File: config.mk
export PLATFORM = asap7
export DESIGN_NAME = increment_unit
export DESIGN_NICKNAME = d
export VERILOG_FILES = /design/src/rtl/increment_unit.sv
export SDC_FILE = /design/constraint.sdc
export NUM_CORES = 1
export LEC_CHECK = 0
export BUFFER_PORTS_ARGS = -buffer_cell BUFx2_ASAP7_75t_R
export CORE_AREA = 1 1 17 17.2
export CORNER = TC
export DETAILED_ROUTE_END_ITERATION = 10
export DIE_AREA = 0 0 18 18.2
export PLACE_DENSITY = 0.74
export SLEW_MARGIN = 20
export SYNTH_ARGS = -nofsm -noshare
export SYNTH_HDL_FRONTEND = slang
export SYNTH_SLANG_ARGS = --single-unit
File: constraint.sdc
# times in ps, capacitances in fF
create_clock -name clk -period 470 [get_ports clk]
set_input_delay 23.5 -clock clk [delete_from_list [all_inputs] [get_ports clk]]
set_output_delay 23.5 -clock clk [all_outputs]
set_load 1 [all_outputs]
File: src/rtl/increment_unit.sv
// Nock 4 (increment) reduction engine: reads a node, bumps its atomic tel and writes the result
// back into hed. Build option INCR_OVERFLOW_WRAP_EN makes an all-ones tel wrap to zero.
`ifndef MEMORY_ADDR_WIDTH
`define MEMORY_ADDR_WIDTH 32
`endif
`ifndef NOUN_WIDTH
`define NOUN_WIDTH 64
`endif
`ifndef MEMORY_DATA_WIDTH
`define MEMORY_DATA_WIDTH 136
`endif
`ifndef GET_CONTENTS
`define GET_CONTENTS 2'd1
`endif
`ifndef SET_CONTENTS
`define SET_CONTENTS 2'd2
`endif
`ifndef ATOM_ATOM
`define ATOM_ATOM 2'b01
`endif

module increment_unit (
  input  logic                          clk,
  input  logic                          rst,
  input  logic                          start,
  input  logic [`MEMORY_ADDR_WIDTH-1:0] module_address_in,
  input  logic [`MEMORY_DATA_WIDTH-1:0] module_data_in,
  input  logic                          mem_ready,
  input  logic [`MEMORY_DATA_WIDTH-1:0] read_data1,
  output logic                          mem_execute,
  output logic [`MEMORY_ADDR_WIDTH-1:0] address1,
  output logic [1:0]                    mem_func,
  output logic [`MEMORY_DATA_WIDTH-1:0] write_data,
  output logic                          module_finished,
  output logic [`MEMORY_ADDR_WIDTH-1:0] module_address,
  output logic [3:0]                    execute_return_sys_func,
  output logic [3:0]                    execute_return_state,
  output logic [7:0]                    error
);

  localparam int unsigned AddrW = `MEMORY_ADDR_WIDTH;
  localparam int unsigned DataW = `MEMORY_DATA_WIDTH;
  localparam int unsigned NounW = `NOUN_WIDTH;

  typedef enum logic [2:0] {
    StIdle, StRead, StReadWait, StCheck, StWrite, StWriteWait, StDone, StErr
  } state_e;

  state_e             state_q, state_d;
  logic [AddrW-1:0]   addr_q, addr_d;
  logic [7:0]         tag_q, tag_d;
  logic [NounW-1:0]   tel_q, tel_d;
  logic [7:0]         error_q, error_d;

  logic [NounW-1:0]   sum;
  logic               overflow;
  logic [7:0]         tag_upd;
  logic               unused_in;

  // The caller's snapshot and the hed field are never needed: memory is authoritative.
  assign unused_in = ^{module_data_in, read_data1[2*NounW-1:NounW]};

  assign sum      = tel_q + NounW'(1);
  assign overflow = &tel_q;
  assign tag_upd  = {1'b0, tag_q[6:4], 2'b00, `ATOM_ATOM};
  assign error    = error_q;

  always_ff @(posedge clk or negedge rst) begin
    if (!rst) begin
      state_q <= StIdle;
      addr_q  <= '0;
      tag_q   <= '0;
      tel_q   <= '0;
      error_q <= '0;
    end else begin
      state_q <= state_d;
      addr_q  <= addr_d;
      tag_q   <= tag_d;
      tel_q   <= tel_d;
      error_q <= error_d;
    end
  end

  always_comb begin
    state_d                 = state_q;
    addr_d                  = addr_q;
    tag_d                   = tag_q;
    tel_d                   = tel_q;
    error_d                 = error_q;
    mem_execute             = 1'b0;
    address1                = '0;
    mem_func                = 2'b00;
    write_data              = '0;
    module_finished         = 1'b0;
    module_address          = '0;
    execute_return_sys_func = 4'h0;
    execute_return_state    = 4'h0;

    unique case (state_q)
      StIdle: begin
        if (start) begin
          addr_d  = module_address_in;
          state_d = StRead;
        end
      end
      StRead: begin
        mem_execute = 1'b1;
        mem_func    = `GET_CONTENTS;
        address1    = addr_q;
        state_d     = StReadWait;
      end
      StReadWait: begin
        if (mem_ready) begin
          tag_d   = read_data1[DataW-1 -: 8];
          tel_d   = read_data1[NounW-1:0];
          state_d = StCheck;
        end
      end
      StCheck: begin
        // tag[0] set means tel is an atom; tag[7] marks the node as pending execution.
        if (!tag_q[0] || !tag_q[7]) begin
          error_d = 8'h01;
          state_d = StErr;
        end else begin
`ifdef INCR_OVERFLOW_WRAP_EN
          state_d = StWrite;
`else
          if (overflow) begin
            error_d = 8'h04;
            state_d = StErr;
          end else begin
            state_d = StWrite;
          end
`endif
        end
      end
      StWrite: begin
        mem_execute = 1'b1;
        mem_func    = `SET_CONTENTS;
        address1    = addr_q;
        write_data  = {tag_upd, sum, NounW'(0)};
        state_d     = StWriteWait;
      end
      StWriteWait: begin
        if (mem_ready) begin
          state_d = StDone;
        end
      end
      StDone: begin
        module_finished         = 1'b1;
        module_address          = addr_q;
        execute_return_sys_func = 4'h2;
        execute_return_state    = 4'h2;
        state_d                 = StIdle;
      end
      StErr: begin
        module_finished         = 1'b1;
        execute_return_sys_func = 4'h3;
        execute_return_state    = 4'hF;
      end
      default: state_d = StIdle;
    endcase
  end

endmodule

=== Word-level counts from Yosys, hierarchy flattened ===
Cells that the tools add are included.

* Input port bits: 308
* Output and inout bits: 220
* Logic and storage cells: 45
* Bits in registers: 115

* Multiplexer cells: 16
* Equality and inequality tests: 10
* Reduce and logical (&&, ||, !) cells: 13
* $add $sub $neg: 1

{| class="wikitable"
|+ Operators with widths
! operator !! number
|-
| 135-bit 2-to-1 mux || 1
|-
| 64-bit by 1-bit adder with 64-bit output (second input constant) || 1
|-
| 32-bit 2-to-1 mux || 2
|-
| 64-bit AND reduction || 1
|-
| 3-bit one-hot mux with 7 select lines || 1
|-
| 8-bit 2-to-1 mux || 2
|-
| 3-bit == test (second input constant) || 4
|-
| 3-bit 2-to-1 mux || 3
|-
| 2-bit one-hot mux with 2 select lines || 2
|-
| 4-bit one-hot mux with 2 select lines || 1
|-
| 7-bit nonzero test || 1
|-
| 3-bit by 2-bit == test with 1-bit output (second input constant) || 2
|-
| 2-bit != test (second input constant) || 3
|-
| 2-bit AND reduction || 3
|-
| 2-bit 2-to-1 mux || 2
|-
| 4-bit AND reduction || 1
|-
| 2-bit OR reduction || 2
|-
| 3-bit by 1-bit == test with 1-bit output (second input constant) || 1
|-
| 3-bit zero test || 1
|-
| 1-bit zero test || 2
|-
| 1-bit 2-to-1 mux || 2
|-
| 2-bit nonzero test || 1
|-
| 1-bit logical OR || 1
|}

=== Longest topological paths before layout ===
Gate-level depths: netlist (run 1).

* Depth after elaboration: 4
* Gate-level depth with buffers: 8
* Mapped depth without buffers: 6

=== Least setup slack after synthesis (run 1) ===
No wires, ideal clock.

* Path type: flip-flop to output port
* Start point: reg tel_q[0]
* End point: out write_data[118]
* Buffers on the path: 1
* Arrival: 366.8 ps
* Stages on the path, launching flop included: 8
* Data required time: 446.5 ps
* Path slack: 79.7 ps
* Cell sequence: DFFASRHQNx1 > OR5x1 > OR5x1 > OR4x1 > OR2x2 > BUFx6f > OR4x1 > AND3x1

* Word-level cells in the longest chain between the ends: 2

{| class="wikitable"
|+ RTL lines
! element !! RTL line !! source
|-
| from (decl) || 52 || <nowiki>logic [NounW-1:0] tel_q, tel_d;</nowiki>
|-
| from (signal assigned) || 79 || <nowiki>tel_q <= tel_d;</nowiki>
|-
| 64-bit by 1-bit adder with 64-bit output || 63 || <nowiki>assign sum = tel_q + NounW'(1);</nowiki>
|-
| 135-bit 2-to-1 mux || 99 || <nowiki>unique case (state_q)</nowiki>
|-
| to (decl) || 33 || <nowiki>output logic [`MEMORY_DATA_WIDTH-1:0] write_data,</nowiki>
|}

Every way passes these cells.

=== Final worst setup path (run 1) ===
* Start point: reg tel_q[4]
* End point: out write_data[115]

Same word-level chain as after synthesis.

==> results of run 1 <==
cells in the mapped netlist, drive strengths merged (2+ instances only):
master     count
OR5           11
OA21           4
AOI211         3
OR4           41
DFFASRHQN    106
AND3          44
OA211          9
AND2           6
NAND2         37
OR3           36
OAI21         17
NOR2         176
XOR2           3
INV           14
BUF          131
AO221          2
AO21         102
OR2           15
AOI21          5
final cells by class:
class | count | area (sq um)
inverters | 14 | 0.627
tie cells | 182 | 7.96
multi-input cells | 517 | 48.2
clock buffers | 10 | 1.12
fillers | 1272 | 111
flip-flops and latches | 106 | 40.2
well taps | 118 | 3.44
clock inverters | 6 | 1.30
repair buffers | 535 | 40.1
power breakdown:
part           internal (mW)  switching, mW
Combinational         0.0363         0.0296
Clock                 0.0530          0.104
Sequential             0.225              0
cell families after synthesis:
group	share of synthesized area, %
compound gates	14.4
xor+xnor	0.651
buf+inv	10.4
flops	40.8
other cells	0.0888
simple gates	33.7
sequential cells by signal, summed over array words and instances, names as in the netlist:
register,flops
addr_q,32
tel_q,64
error,2
tag_q,5
state_q,3
through the flow:
step / utilization [%] / area (sq um) / worst slack, ps
2_1_floorplan: - / 106 / 79.7
3_3_place_gp: 47.2 / 120 / 34.4
4_1_cts: 55.1 / 140 / 0.213
5_1_grt: 56.3 / 143 / -12.9
6_report: 56.3 / 143 / 0.713
3_5_place_dp: 47.2 / 120 / 30.0
cells in the final DEF (no fill, tap or decap), types with 2 or more instances in the layout:
| cell type | count |
|---|---|
| OR5x1 | 11 |
| XOR2x2 | 3 |
| BUFx3 | 58 |
| OR3x1 | 35 |
| OR2x2 | 14 |
| DFFASRHQNx1 | 106 |
| TIELOx1 | 76 |
| AND2x2 | 6 |
| TIEHIx1 | 106 |
| BUFx4 | 9 |
| INVx1 | 13 |
| AOI21x1 | 5 |
| NOR2x1 | 176 |
| CKINVDCx5p33 | 2 |
| OR4x1 | 39 |
| OAI21x1 | 17 |
| AND3x1 | 44 |
| AOI211x1 | 3 |
| OA211x2 | 9 |
| BUFx6f | 4 |
| OA21x2 | 4 |
| NAND2x1 | 37 |
| AO21x1 | 102 |
| BUFx2 | 473 |
| OR4x2 | 2 |
| AO221x1 | 2 |
how the worst min path moves through the flow:
stage | endpoint | depth (start not counted) | slack [ps] | start
4_1_cts | tel_q[36] | 4 | 0.1 | read_data1[36]
2_1_floorplan | addr_q[0] | 0 | 2 | rst
3_3_place_gp | tel_q[49] | 2 | 48 | read_data1[49]
6_report | tel_q[41] | 4 | 2 | read_data1[41]
5_1_grt | tag_q[6] | 4 | -0.2 | read_data1[134]
3_5_place_dp | tel_q[49] | 2 | 48 | read_data1[49]
metal layers:
| metal | share of wire [%] | vias to the layer above |
|---|---|---|
| M1 | - | 3536 |
| M4 | 21 | 110 |
| M2 | 34 | 4906 |
| M3 | 42 | 915 |
| M5 | 2.7 | 0 |
| M6 | 0 | 0 |
| M7 | 0 | - |
what timing repair did:
item | in CTS | in global routing
pin swaps | 9 | 20
resized for setup | 3 | 15
hold endpoints to repair | 167 | 29
setup buffers | 25 | 9
setup endpoints to repair | 28 | 15
hold buffers | 211 | 29
tightest hold or removal path, delay by kind of cell:
kind	cells	cell delay [ps]
compound gates	1	19
buf+inv	3	49
==> metrics.md, run 1 <==
| Metric | Value |
|---|---|
| Status | finished, final reports clean |
| Clk Latency, worst-skew pair | 71 ps |
| Relative slew slack | 28.9% |
| Crit path max-delay cell type | DFFASRHQNx1 |
| Synth Instances | 770 |
| Setup Viol. Count Final | 0 |
| Total power | 0.448 mW |
| Crit-path max cell delay | 66 ps |
| Diode count | 0 |
| Layout area overhead | 45.1% |
| Hold WS | 2.24 ps |
| Worst Setup SP | tel_q[4] |
| DRC viols | 0 |
| WL final | 3010 um |
| Pwr/cell area | 3130 nW/um^2 |
| Gpl congestion | 0.562 |
| HPWL after DPL | 2070 um |
| Post-Syn Area | 98.5 sq um |
| Number of global-route vias before repair | 8524 |
| Final antenna-violating net count | 0 |
| GRT Max-Usage Layer | M2 |
| R2R depth | 7 |
| Num Clock Sinks | 106 |
| Clk_skew | 7.44 ps |
| Dominant cells by area after synthesis | DFFASRHQNx1 41%, NOR2x1 16%, BUFx2 9.6% |
| Final cell count without fillers | 1488 |
| Placed Cells | 1199 |
| Leak pwr | 143 nW |
| First-pass GRT wire length | 4430 um |
| RSZ-0062 raised after global routing | yes |
| Mapped Avg Cell Area | 0.128 sq um |
| Via-to-Cell Ratio | 6.36 |
| Hold Crit Class | in -> reg |
| Fin Setup TNS | 0 ps |
| Final nets | 1673 |
| # port buffers | 248 |
| Initial Util | 38.8% |
| M3 usage | 18.4% |
| Area leader, netlist | DFFASRHQNx1 |
| DR WL M3 | 1270 um |
| Worst EP required | 447 ps |
| Num ports | 528 |
| Top-area cell type share of the netlist area | 40.8% |
| Sequential fraction of the synthesis area | 40.8% |
| Cell family with most CP delay | simple AND/OR/NAND/NOR gates |
| Max-cap violations | 0 |
| Synth async-reset ratio | 100% |
| CP arrival | 446 ps |
| Worst slew pin tran | 228 ps |
| Drt pass-1 iters | 4 |
| R2R Path End | error[2] |
| Setup crit start kind | register |
| M4 Usage GRT | 6.70% |
| Gr usage total | 10.5% |
| Clock tree buffer depth | 2 |
| Die Height | 18.2 um |
| Final Slew Violations | 0 |
| Clock transition at path regs | 34 ps |
| Clock period minus final worst setup slack | 469 ps |
| Die width | 18 um |
| Final hold viol count | 0 |
| Crit path depth | 8 |
| Grt total ovfl | 0 |
| Initial DRC Count | 230 |
| Critical path, cell by cell | OR5x1 -> BUFx3 -> OR4x1 -> OR4x2 -> OR4x1 -> OR3x1 -> AND3x1 -> BUFx3 |
| Largest net degree at the start of global routing | 74 |
| Share of layout cells above drive strength 1 | 43.4% |
| DRT M2 WL | 1020 um |
| Die Area | 328 sq um |
| Top FF cell, synth | DFFASRHQNx1 |
| Yosys reg bits | 106 |
| Core box area | 254 sq um |
| CP bufs+invs | 2 |
| Max Freq | 2.13 GHz |
| TritonCTS clock tree | built |
| Worst setup path endpoint | write_data[115] |
| Final Cycle Share | 99.8% |
| Maximum vdd ir drop | 1.30 mV |
| Worst R2R Setup Slack | 90 ps |
| GR M2 Demand/Resource | 24.8% |
| Synth warn | 1 |
| Row count | 59 |
| CTS Root Cell | BUFx4 |
| M4 wire length | 638 um |
| Htree depth | 3 |
| Total number of vias | 9467 |
| Wire per inst | 2.02 um |
| Critical path type | reg -> out |
| CP Capture Type | primary output |
| Netlist cell types | 28 |
| R2r startpoint | tel_q[11] |
| CTS buffer count | 9 |
| CP max FO | 4 |
Note: power is estimated with default switching activity, not from simulation.
==> inputs of run 2 (changes only) <==
--- a/config.mk
+++ b/config.mk
@@ -8,6 +8,7 @@
 export BUFFER_PORTS_ARGS = -buffer_cell BUFx2_ASAP7_75t_R
 export CORE_AREA = 1 1 17 17.2
 export CORNER = TC
+export CTS_BUF_LIST = BUFx16f_ASAP7_75t_R
 export DETAILED_ROUTE_END_ITERATION = 10
 export DIE_AREA = 0 0 18 18.2
 export PLACE_DENSITY = 0.74
==> run 2 against run 1 <==
Against the previous run:
- total power grew 19%
- via count shrank 9.3%
- critical path type unchanged
- non-clock buffer count shrank 157
- largest cell class unchanged
- flip-flop and latch count is the same
- setup slack gained 7.7 ps
==> metrics.md, run 2 (synthesis results as in run 1) <==
| Metric | Value |
|---|---|
| R2R Path End | error[2] (unchanged) |
| Row count | 59 (unchanged) |
| Worst Setup SP | tel_q[2] (was tel_q[4]) |
| Maximum vdd ir drop | 2.25 mV (was 1.30 mV) |
| CP arrival | 438 ps (was 446 ps) |
| Total power | 0.534 mW (was 0.448 mW) |
| HPWL after DPL | 2070 um (unchanged) |
| DRC viols | 0 (unchanged) |
| Worst setup path endpoint | write_data[115] (unchanged) |
| Grt total ovfl | 0 (unchanged) |
| Diode count | 0 (unchanged) |
| CP bufs+invs | 2 (unchanged) |
| Largest register FFs | 64 (unchanged) |
| Final Cycle Share | 98.2% (was 99.8%) |
| # port buffers | 248 (unchanged) |
| Leak pwr | 132 nW (was 143 nW) |
| Largest net degree at the start of global routing | 74 (unchanged) |
| R2R depth | 7 (unchanged) |
| Max Freq | 2.17 GHz (was 2.13 GHz) |
| WL final | 2780 um (was 3010 um) |
| Largest regs | tel_q x64, addr_q x32, tag_q x5 (unchanged) |
| Core box area | 254 sq um (unchanged) |
| DR WL M3 | 1080 um (was 1270 um) |
| CP Capture Type | primary output (unchanged) |
| Worst EP required | 447 ps (about the same) |
| Die Area | 328 sq um (unchanged) |
| Wire per inst | 2.09 um (was 2.02 um) |
| DRT M2 WL | 1000 um (was 1020 um) |
| Clk Latency, worst-skew pair | 52 ps (was 71 ps) |
| CTS buffer count | 9 (unchanged) |
| CTS Root Cell | BUFx16f (was BUFx4) |
| Max-cap violations | 0 (unchanged) |
| Crit-path max cell delay | 70 ps (was 66 ps) |
| Setup Viol. Count Final | 0 (unchanged) |
| Relative slew slack | 30.8% (was 28.9%) |
| Worst R2R Setup Slack | 72 ps (was 90 ps) |
| Status | finished, final reports clean (unchanged) |
| Setup WS post-layout | 8.37 ps (was 0.713 ps) |
| Gpl congestion | 0.562 (unchanged) |
| Drt pass-1 iters | 4 (unchanged) |
| Final antenna-violating net count | 0 (unchanged) |
| Pwr/cell area | 4020 nW/um^2 (was 3130 nW/um^2) |
| Final hold viol count | 0 (unchanged) |
| Final core utilization | 52.4% (was 56.3%) |
| R2r startpoint | tel_q[2] (was tel_q[11]) |
| Leading cell type in the layout, fill and taps excluded | BUFx2 (unchanged) |
| Initial Util | 38.8% (unchanged) |
| Num ports | 528 (unchanged) |
| Worst slew pin tran | 222 ps (was 228 ps) |
| Final nets | 1516 (was 1673) |
| Layout area overhead | 34.9% (was 45.1%) |
| Number of global-route vias before repair | 7754 (was 8524) |
| Hold Crit Class | in -> async (was in -> reg) |
| Die Height | 18.2 um (unchanged) |
| Via-to-Cell Ratio | 6.45 (was 6.36) |
| Critical path, cell by cell | OR5x1 -> BUFx6f -> OR4x1 -> OR4x2 -> OR4x1 -> OR3x1 -> AND3x1 -> BUFx2 (was OR5x1 -> BUFx3 -> OR4x1 -> OR4x2 -> OR4x1 -> OR3x1 -> AND3x1 -> BUFx3) |
| Critical path type | reg -> out (unchanged) |
| CP max FO | 5 (was 4) |
| Gr usage total | 9.81% (was 10.5%) |
| Cell family with most CP delay | simple AND/OR/NAND/NOR gates (unchanged) |
| Setup WS pre-CTS | 30.0 ps (unchanged) |
| Most frequent cells in the layout | 348 x BUFx2, 176 x NOR2x1, 106 x DFFASRHQNx1, 106 x TIEHIx1, 102 x AO21x1 (was 473 x BUFx2, 176 x NOR2x1, 106 x DFFASRHQNx1, 106 x TIEHIx1, 102 x AO21x1) |
| Clk_skew | 6.50 ps (was 7.44 ps) |
| Setup crit start kind | register (unchanged) |
| Most Frequent Cell on Critical Path | OR4x1 |
| TritonCTS clock tree | built (unchanged) |
| Clock transition at path regs | 14 ps (was 34 ps) |
| Share of layout cells above drive strength 1 | 35.9% (was 43.4%) |
| Largest Register | tel_q (unchanged) |
| M4 wire length | 618 um (was 638 um) |
| Final Slew Violations | 0 (unchanged) |
| Crit path max-delay cell type | DFFASRHQNx1 (unchanged) |
| Initial DRC Count | 160 (was 230) |
| First-pass GRT wire length | 4130 um (was 4430 um) |
| Htree depth | 3 (unchanged) |
| Clock tree buffer depth | 2 (unchanged) |
| Num Clock Sinks | 106 (unchanged) |
| Clock period minus final worst setup slack | 462 ps (was 469 ps) |
| Die width | 18 um (unchanged) |
| Total number of vias | 8588 (was 9467) |
| Crit path depth | 8 (unchanged) |
[run 2: power by group]
group	switching [mW]	leakage [nW]	total (mW)	internal, mW
Clock	0.117	5.50	0.258	0.141
Combinational	0.0248	104	0.0474	0.0224
Sequential	0	22.0	0.228	0.228
[run 2: routing by layer]
metal / global-route usage [%] / vias to the layer above / part of all wire [%]
M1: - / 3222 / -
M3: 16.0 / 835 / 39
M7: 0 / - / 0
M4: 6.48 / 93 / 22
M2: 24.5 / 4438 / 36
M6: 0 / 0 / 0
M5: 1.85 / 0 / 2.8
[run 2: what timing repair did]
item,4_1_cts,5_1_grt
resized for setup,2,1
hold buffers,101,0
setup endpoints to repair,12,10
endpoints found under the hold margin,101,0
pin swaps,2,7
setup buffers,2,13
[run 2: worst min path at each step]
stage	end	slack, ps	depth (start not counted)	from
final	addr_q[6]	3	1	rst
after global routing	addr_q[6]	7	1	rst
after CTS	addr_q[6]	9	1	rst
after detailed placement	tel_q[49]	48	2	read_data1[49]
after global placement	tel_q[49]	48	2	read_data1[49]
after floorplan	addr_q[0]	2	0	rst
[run 2: cell type report]
| type | count | area, sq um |
|---|---|---|
| Sequential cell | 106 | 40.2 |
| Clock buffer | 9 | 2.89 |
| Tie cell | 182 | 7.96 |
| Tap cell | 118 | 3.44 |
| Clock inverter | 7 | 1.36 |
| Inverter | 14 | 0.627 |
| Timing Repair Buffer | 378 | 28.3 |
| Multi-Input combinational cell | 517 | 48.1 |
| Fill cell | 1305 | 121 |
[run 2: stage by stage]
| stage | instances | setup TNS [ps] | hold slack [ps] | instance area [sq um] |
|---|---|---|---|---|
| after floorplan | 950 | 0 | 2.34 | 106 |
| after global placement | 1199 | 0 | 48.0 | 120 |
| after detailed placement | 1199 | 0 | 48.3 | 120 |
| after CTS | 1318 | -1.18 | 8.84 | 132 |
| after global routing | 1331 | -1.38 | 7.40 | 133 |
| final | 1331 | 0 | 3.31 | 133 |
==> inputs of run 3 (changes only) <==
--- a/config.mk
+++ b/config.mk
@@ -11,6 +11,7 @@
 export CTS_BUF_LIST = BUFx16f_ASAP7_75t_R
 export DETAILED_ROUTE_END_ITERATION = 10
 export DIE_AREA = 0 0 18 18.2
+export HOLD_SLACK_MARGIN = 15.0
 export PLACE_DENSITY = 0.74
 export SLEW_MARGIN = 20
 export SYNTH_ARGS = -nofsm -noshare
==> run 3 against run 2 <==
Against the previous run:
- final area grew 5.6%
- via count rose by 7.1%
- sequential power about the same
- register-to-register slack about the same
- critical path type unchanged
- highest routed layer is now M6
==> metrics.md, run 3 (synthesis results as in run 1) <==
| Metric | Value |
|---|---|
| Status | finished, final reports clean (unchanged) |
| WL final | 2880 um (was 2780 um) |
| Initial DRC Count | 246 (was 160) |
| Final hold viol count | 0 (unchanged) |
| Gr usage total | 10.2% (was 9.81%) |
| Leak pwr | 139 nW (was 132 nW) |
| Setup WS post-layout | 7.54 ps (was 8.37 ps) |
| Row count | 59 (unchanged) |
| Worst EP required | 447 ps (about the same) |
| Worst slew pin tran | 230 ps (was 222 ps) |
| Max Freq | 2.16 GHz (was 2.17 GHz) |
| Initial Util | 38.8% (unchanged) |
| Core box area | 254 sq um (unchanged) |
| Drt pass-1 iters | 4 (unchanged) |
| Max-cap violations | 0 (unchanged) |
| Final Cycle Share | 98.4% (was 98.2%) |
| Total power | 0.549 mW (was 0.534 mW) |
| CP arrival | 439 ps (was 438 ps) |
| Pwr/cell area | 3910 nW/um^2 (was 4020 nW/um^2) |
| Number of global-route vias before repair | 8345 (was 7754) |
| First-pass GRT wire length | 4320 um (was 4130 um) |
| Largest register FFs | 64 (unchanged) |
| Clock transition at path regs | 14 ps (about the same) |
| DRC viols | 0 (unchanged) |
| Final nets | 1618 (was 1516) |
| Num ports | 528 (unchanged) |
| Setup crit start kind | register (unchanged) |
| Clk Latency, worst-skew pair | 52 ps (about the same) |
| Largest Register | tel_q (unchanged) |
| Maximum vdd ir drop | 2.47 mV (was 2.25 mV) |
| Setup WS pre-CTS | 30.0 ps (unchanged) |
| Layout area overhead | 42.4% (was 34.9%) |
| Largest regs | tel_q x64, addr_q x32, tag_q x5 (unchanged) |
| Die Area | 328 sq um (unchanged) |
| CTS buffer count | 9 (unchanged) |
| Final core utilization | 55.3% (was 52.4%) |
| Leading cell type in the layout, fill and taps excluded | BUFx2 (unchanged) |
| Largest net degree at the start of global routing | 74 (unchanged) |
| Wire per inst | 2.01 um (was 2.09 um) |
| Critical path type | reg -> out (unchanged) |
| Grt total ovfl | 0 (unchanged) |
| CP max FO | 5 (unchanged) |
| CTS Root Cell | BUFx16f (unchanged) |
| Die width | 18 um (unchanged) |
| Fin Setup TNS | 0 ps (unchanged) |
| Most frequent cells in the layout | 450 x BUFx2, 176 x NOR2x1, 106 x DFFASRHQNx1, 106 x TIEHIx1, 102 x AO21x1 (was 348 x BUFx2, 176 x NOR2x1, 106 x DFFASRHQNx1, 106 x TIEHIx1, 102 x AO21x1) |
| Clock period minus final worst setup slack | 462 ps (about the same) |
| Final antenna-violating net count | 0 (unchanged) |
| Hold Crit Class | in -> async (unchanged) |
| Via-to-Cell Ratio | 6.42 (was 6.45) |
| CP Capture Type | primary output (unchanged) |
| TritonCTS clock tree | built (unchanged) |
| Clk_skew | 6.41 ps (was 6.50 ps) |
| Num Clock Sinks | 106 (unchanged) |
| Setup Viol. Count Final | 0 (unchanged) |
| Diode count | 0 (unchanged) |
| Die Height | 18.2 um (unchanged) |
| Relative slew slack | 28.3% (was 30.8%) |
| Htree depth | 3 (unchanged) |
| Final Slew Violations | 0 (unchanged) |
| HPWL after DPL | 2070 um (unchanged) |
| Gpl congestion | 0.562 (unchanged) |
| Share of layout cells above drive strength 1 | 40.9% (was 35.9%) |
| Clock tree buffer depth | 2 (unchanged) |
| Total number of vias | 9202 (was 8588) |
| # port buffers | 248 (unchanged) |
==> run 3: worst max-delay path, stage by stage, from the launching register on <==
cell         delay, ps
DFFASRHQNx1         70
OR5x1               56
BUFx6f              24
OR4x1               46
OR4x2               57
OR4x1               56
OR3x1               40
AND3x1              19
BUFx2               20
==> run 3: worst paths after layout <==
check                          startpoint  depth (start not counted)  slack (ps)              end
max                              tel_q[2]                          8           8  write_data[115]
min                                   rst                          2          18        addr_q[6]
max reg2reg                      tel_q[2]                          7          72         error[2]
min reg2reg                      error[0]                          1          57         error[0]
max in group asynchronous             rst                          3         318         tag_q[0]
min in group clk           read_data1[37]                          4          25        tel_q[37]
==> run 3: stage by stage <==
step,hold slack [ps],cells,cell area (sq um)
after global placement,48.0,1199,120
final,17.7,1433,140
after CTS,23.6,1420,139
after global routing,23.8,1433,140
after detailed placement,48.3,1199,120
after floorplan,2.34,950,106
==> run 3: area by class of cell <==
class                      count  area (sq um)
fill                        1280           113
multi-input combinational    517          48.1
sequential                   106          40.2
timing repair buffer         480          35.7
tie                          182          7.96
tap                          118          3.44
clock buffer                   9          2.89
clock inverter                 7          1.36
inverter                      14         0.627
==> run 3: metal layers <==
| metal | wire length [um] | vias to the layer above | share of wire [%] | global-route usage (%) |
|---|---|---|---|---|
| M7 | 0 | - | 0 | 0 |
| M6 | 1 | 0 | 0.035 | 0 |
| M5 | 81 | 4 | 2.8 | 1.85 |
| M4 | 613 | 117 | 21 | 6.59 |
| M3 | 1180 | 892 | 41 | 17.6 |
| M2 | 1000 | 4763 | 35 | 24.6 |
| M1 | - | 3426 | - | - |
==> run 3: what timing repair did <==
item,4_1_cts,5_1_grt
gates cloned,0,0
setup endpoints to repair,12,10
hold endpoints to repair,107,0
hold buffers,203,0
setup buffers,2,13
pin swaps,2,7
resized for setup,2,1
==> run 3: power by group <==
part / internal [mW] / leakage [nW] / switching (mW)
Clock: 0.141 / 5.50 / 0.118
Sequential: 0.228 / 22.0 / 0
Combinational: 0.0331 / 111 / 0.0283
Total: 0.403 / 139 / 0.146
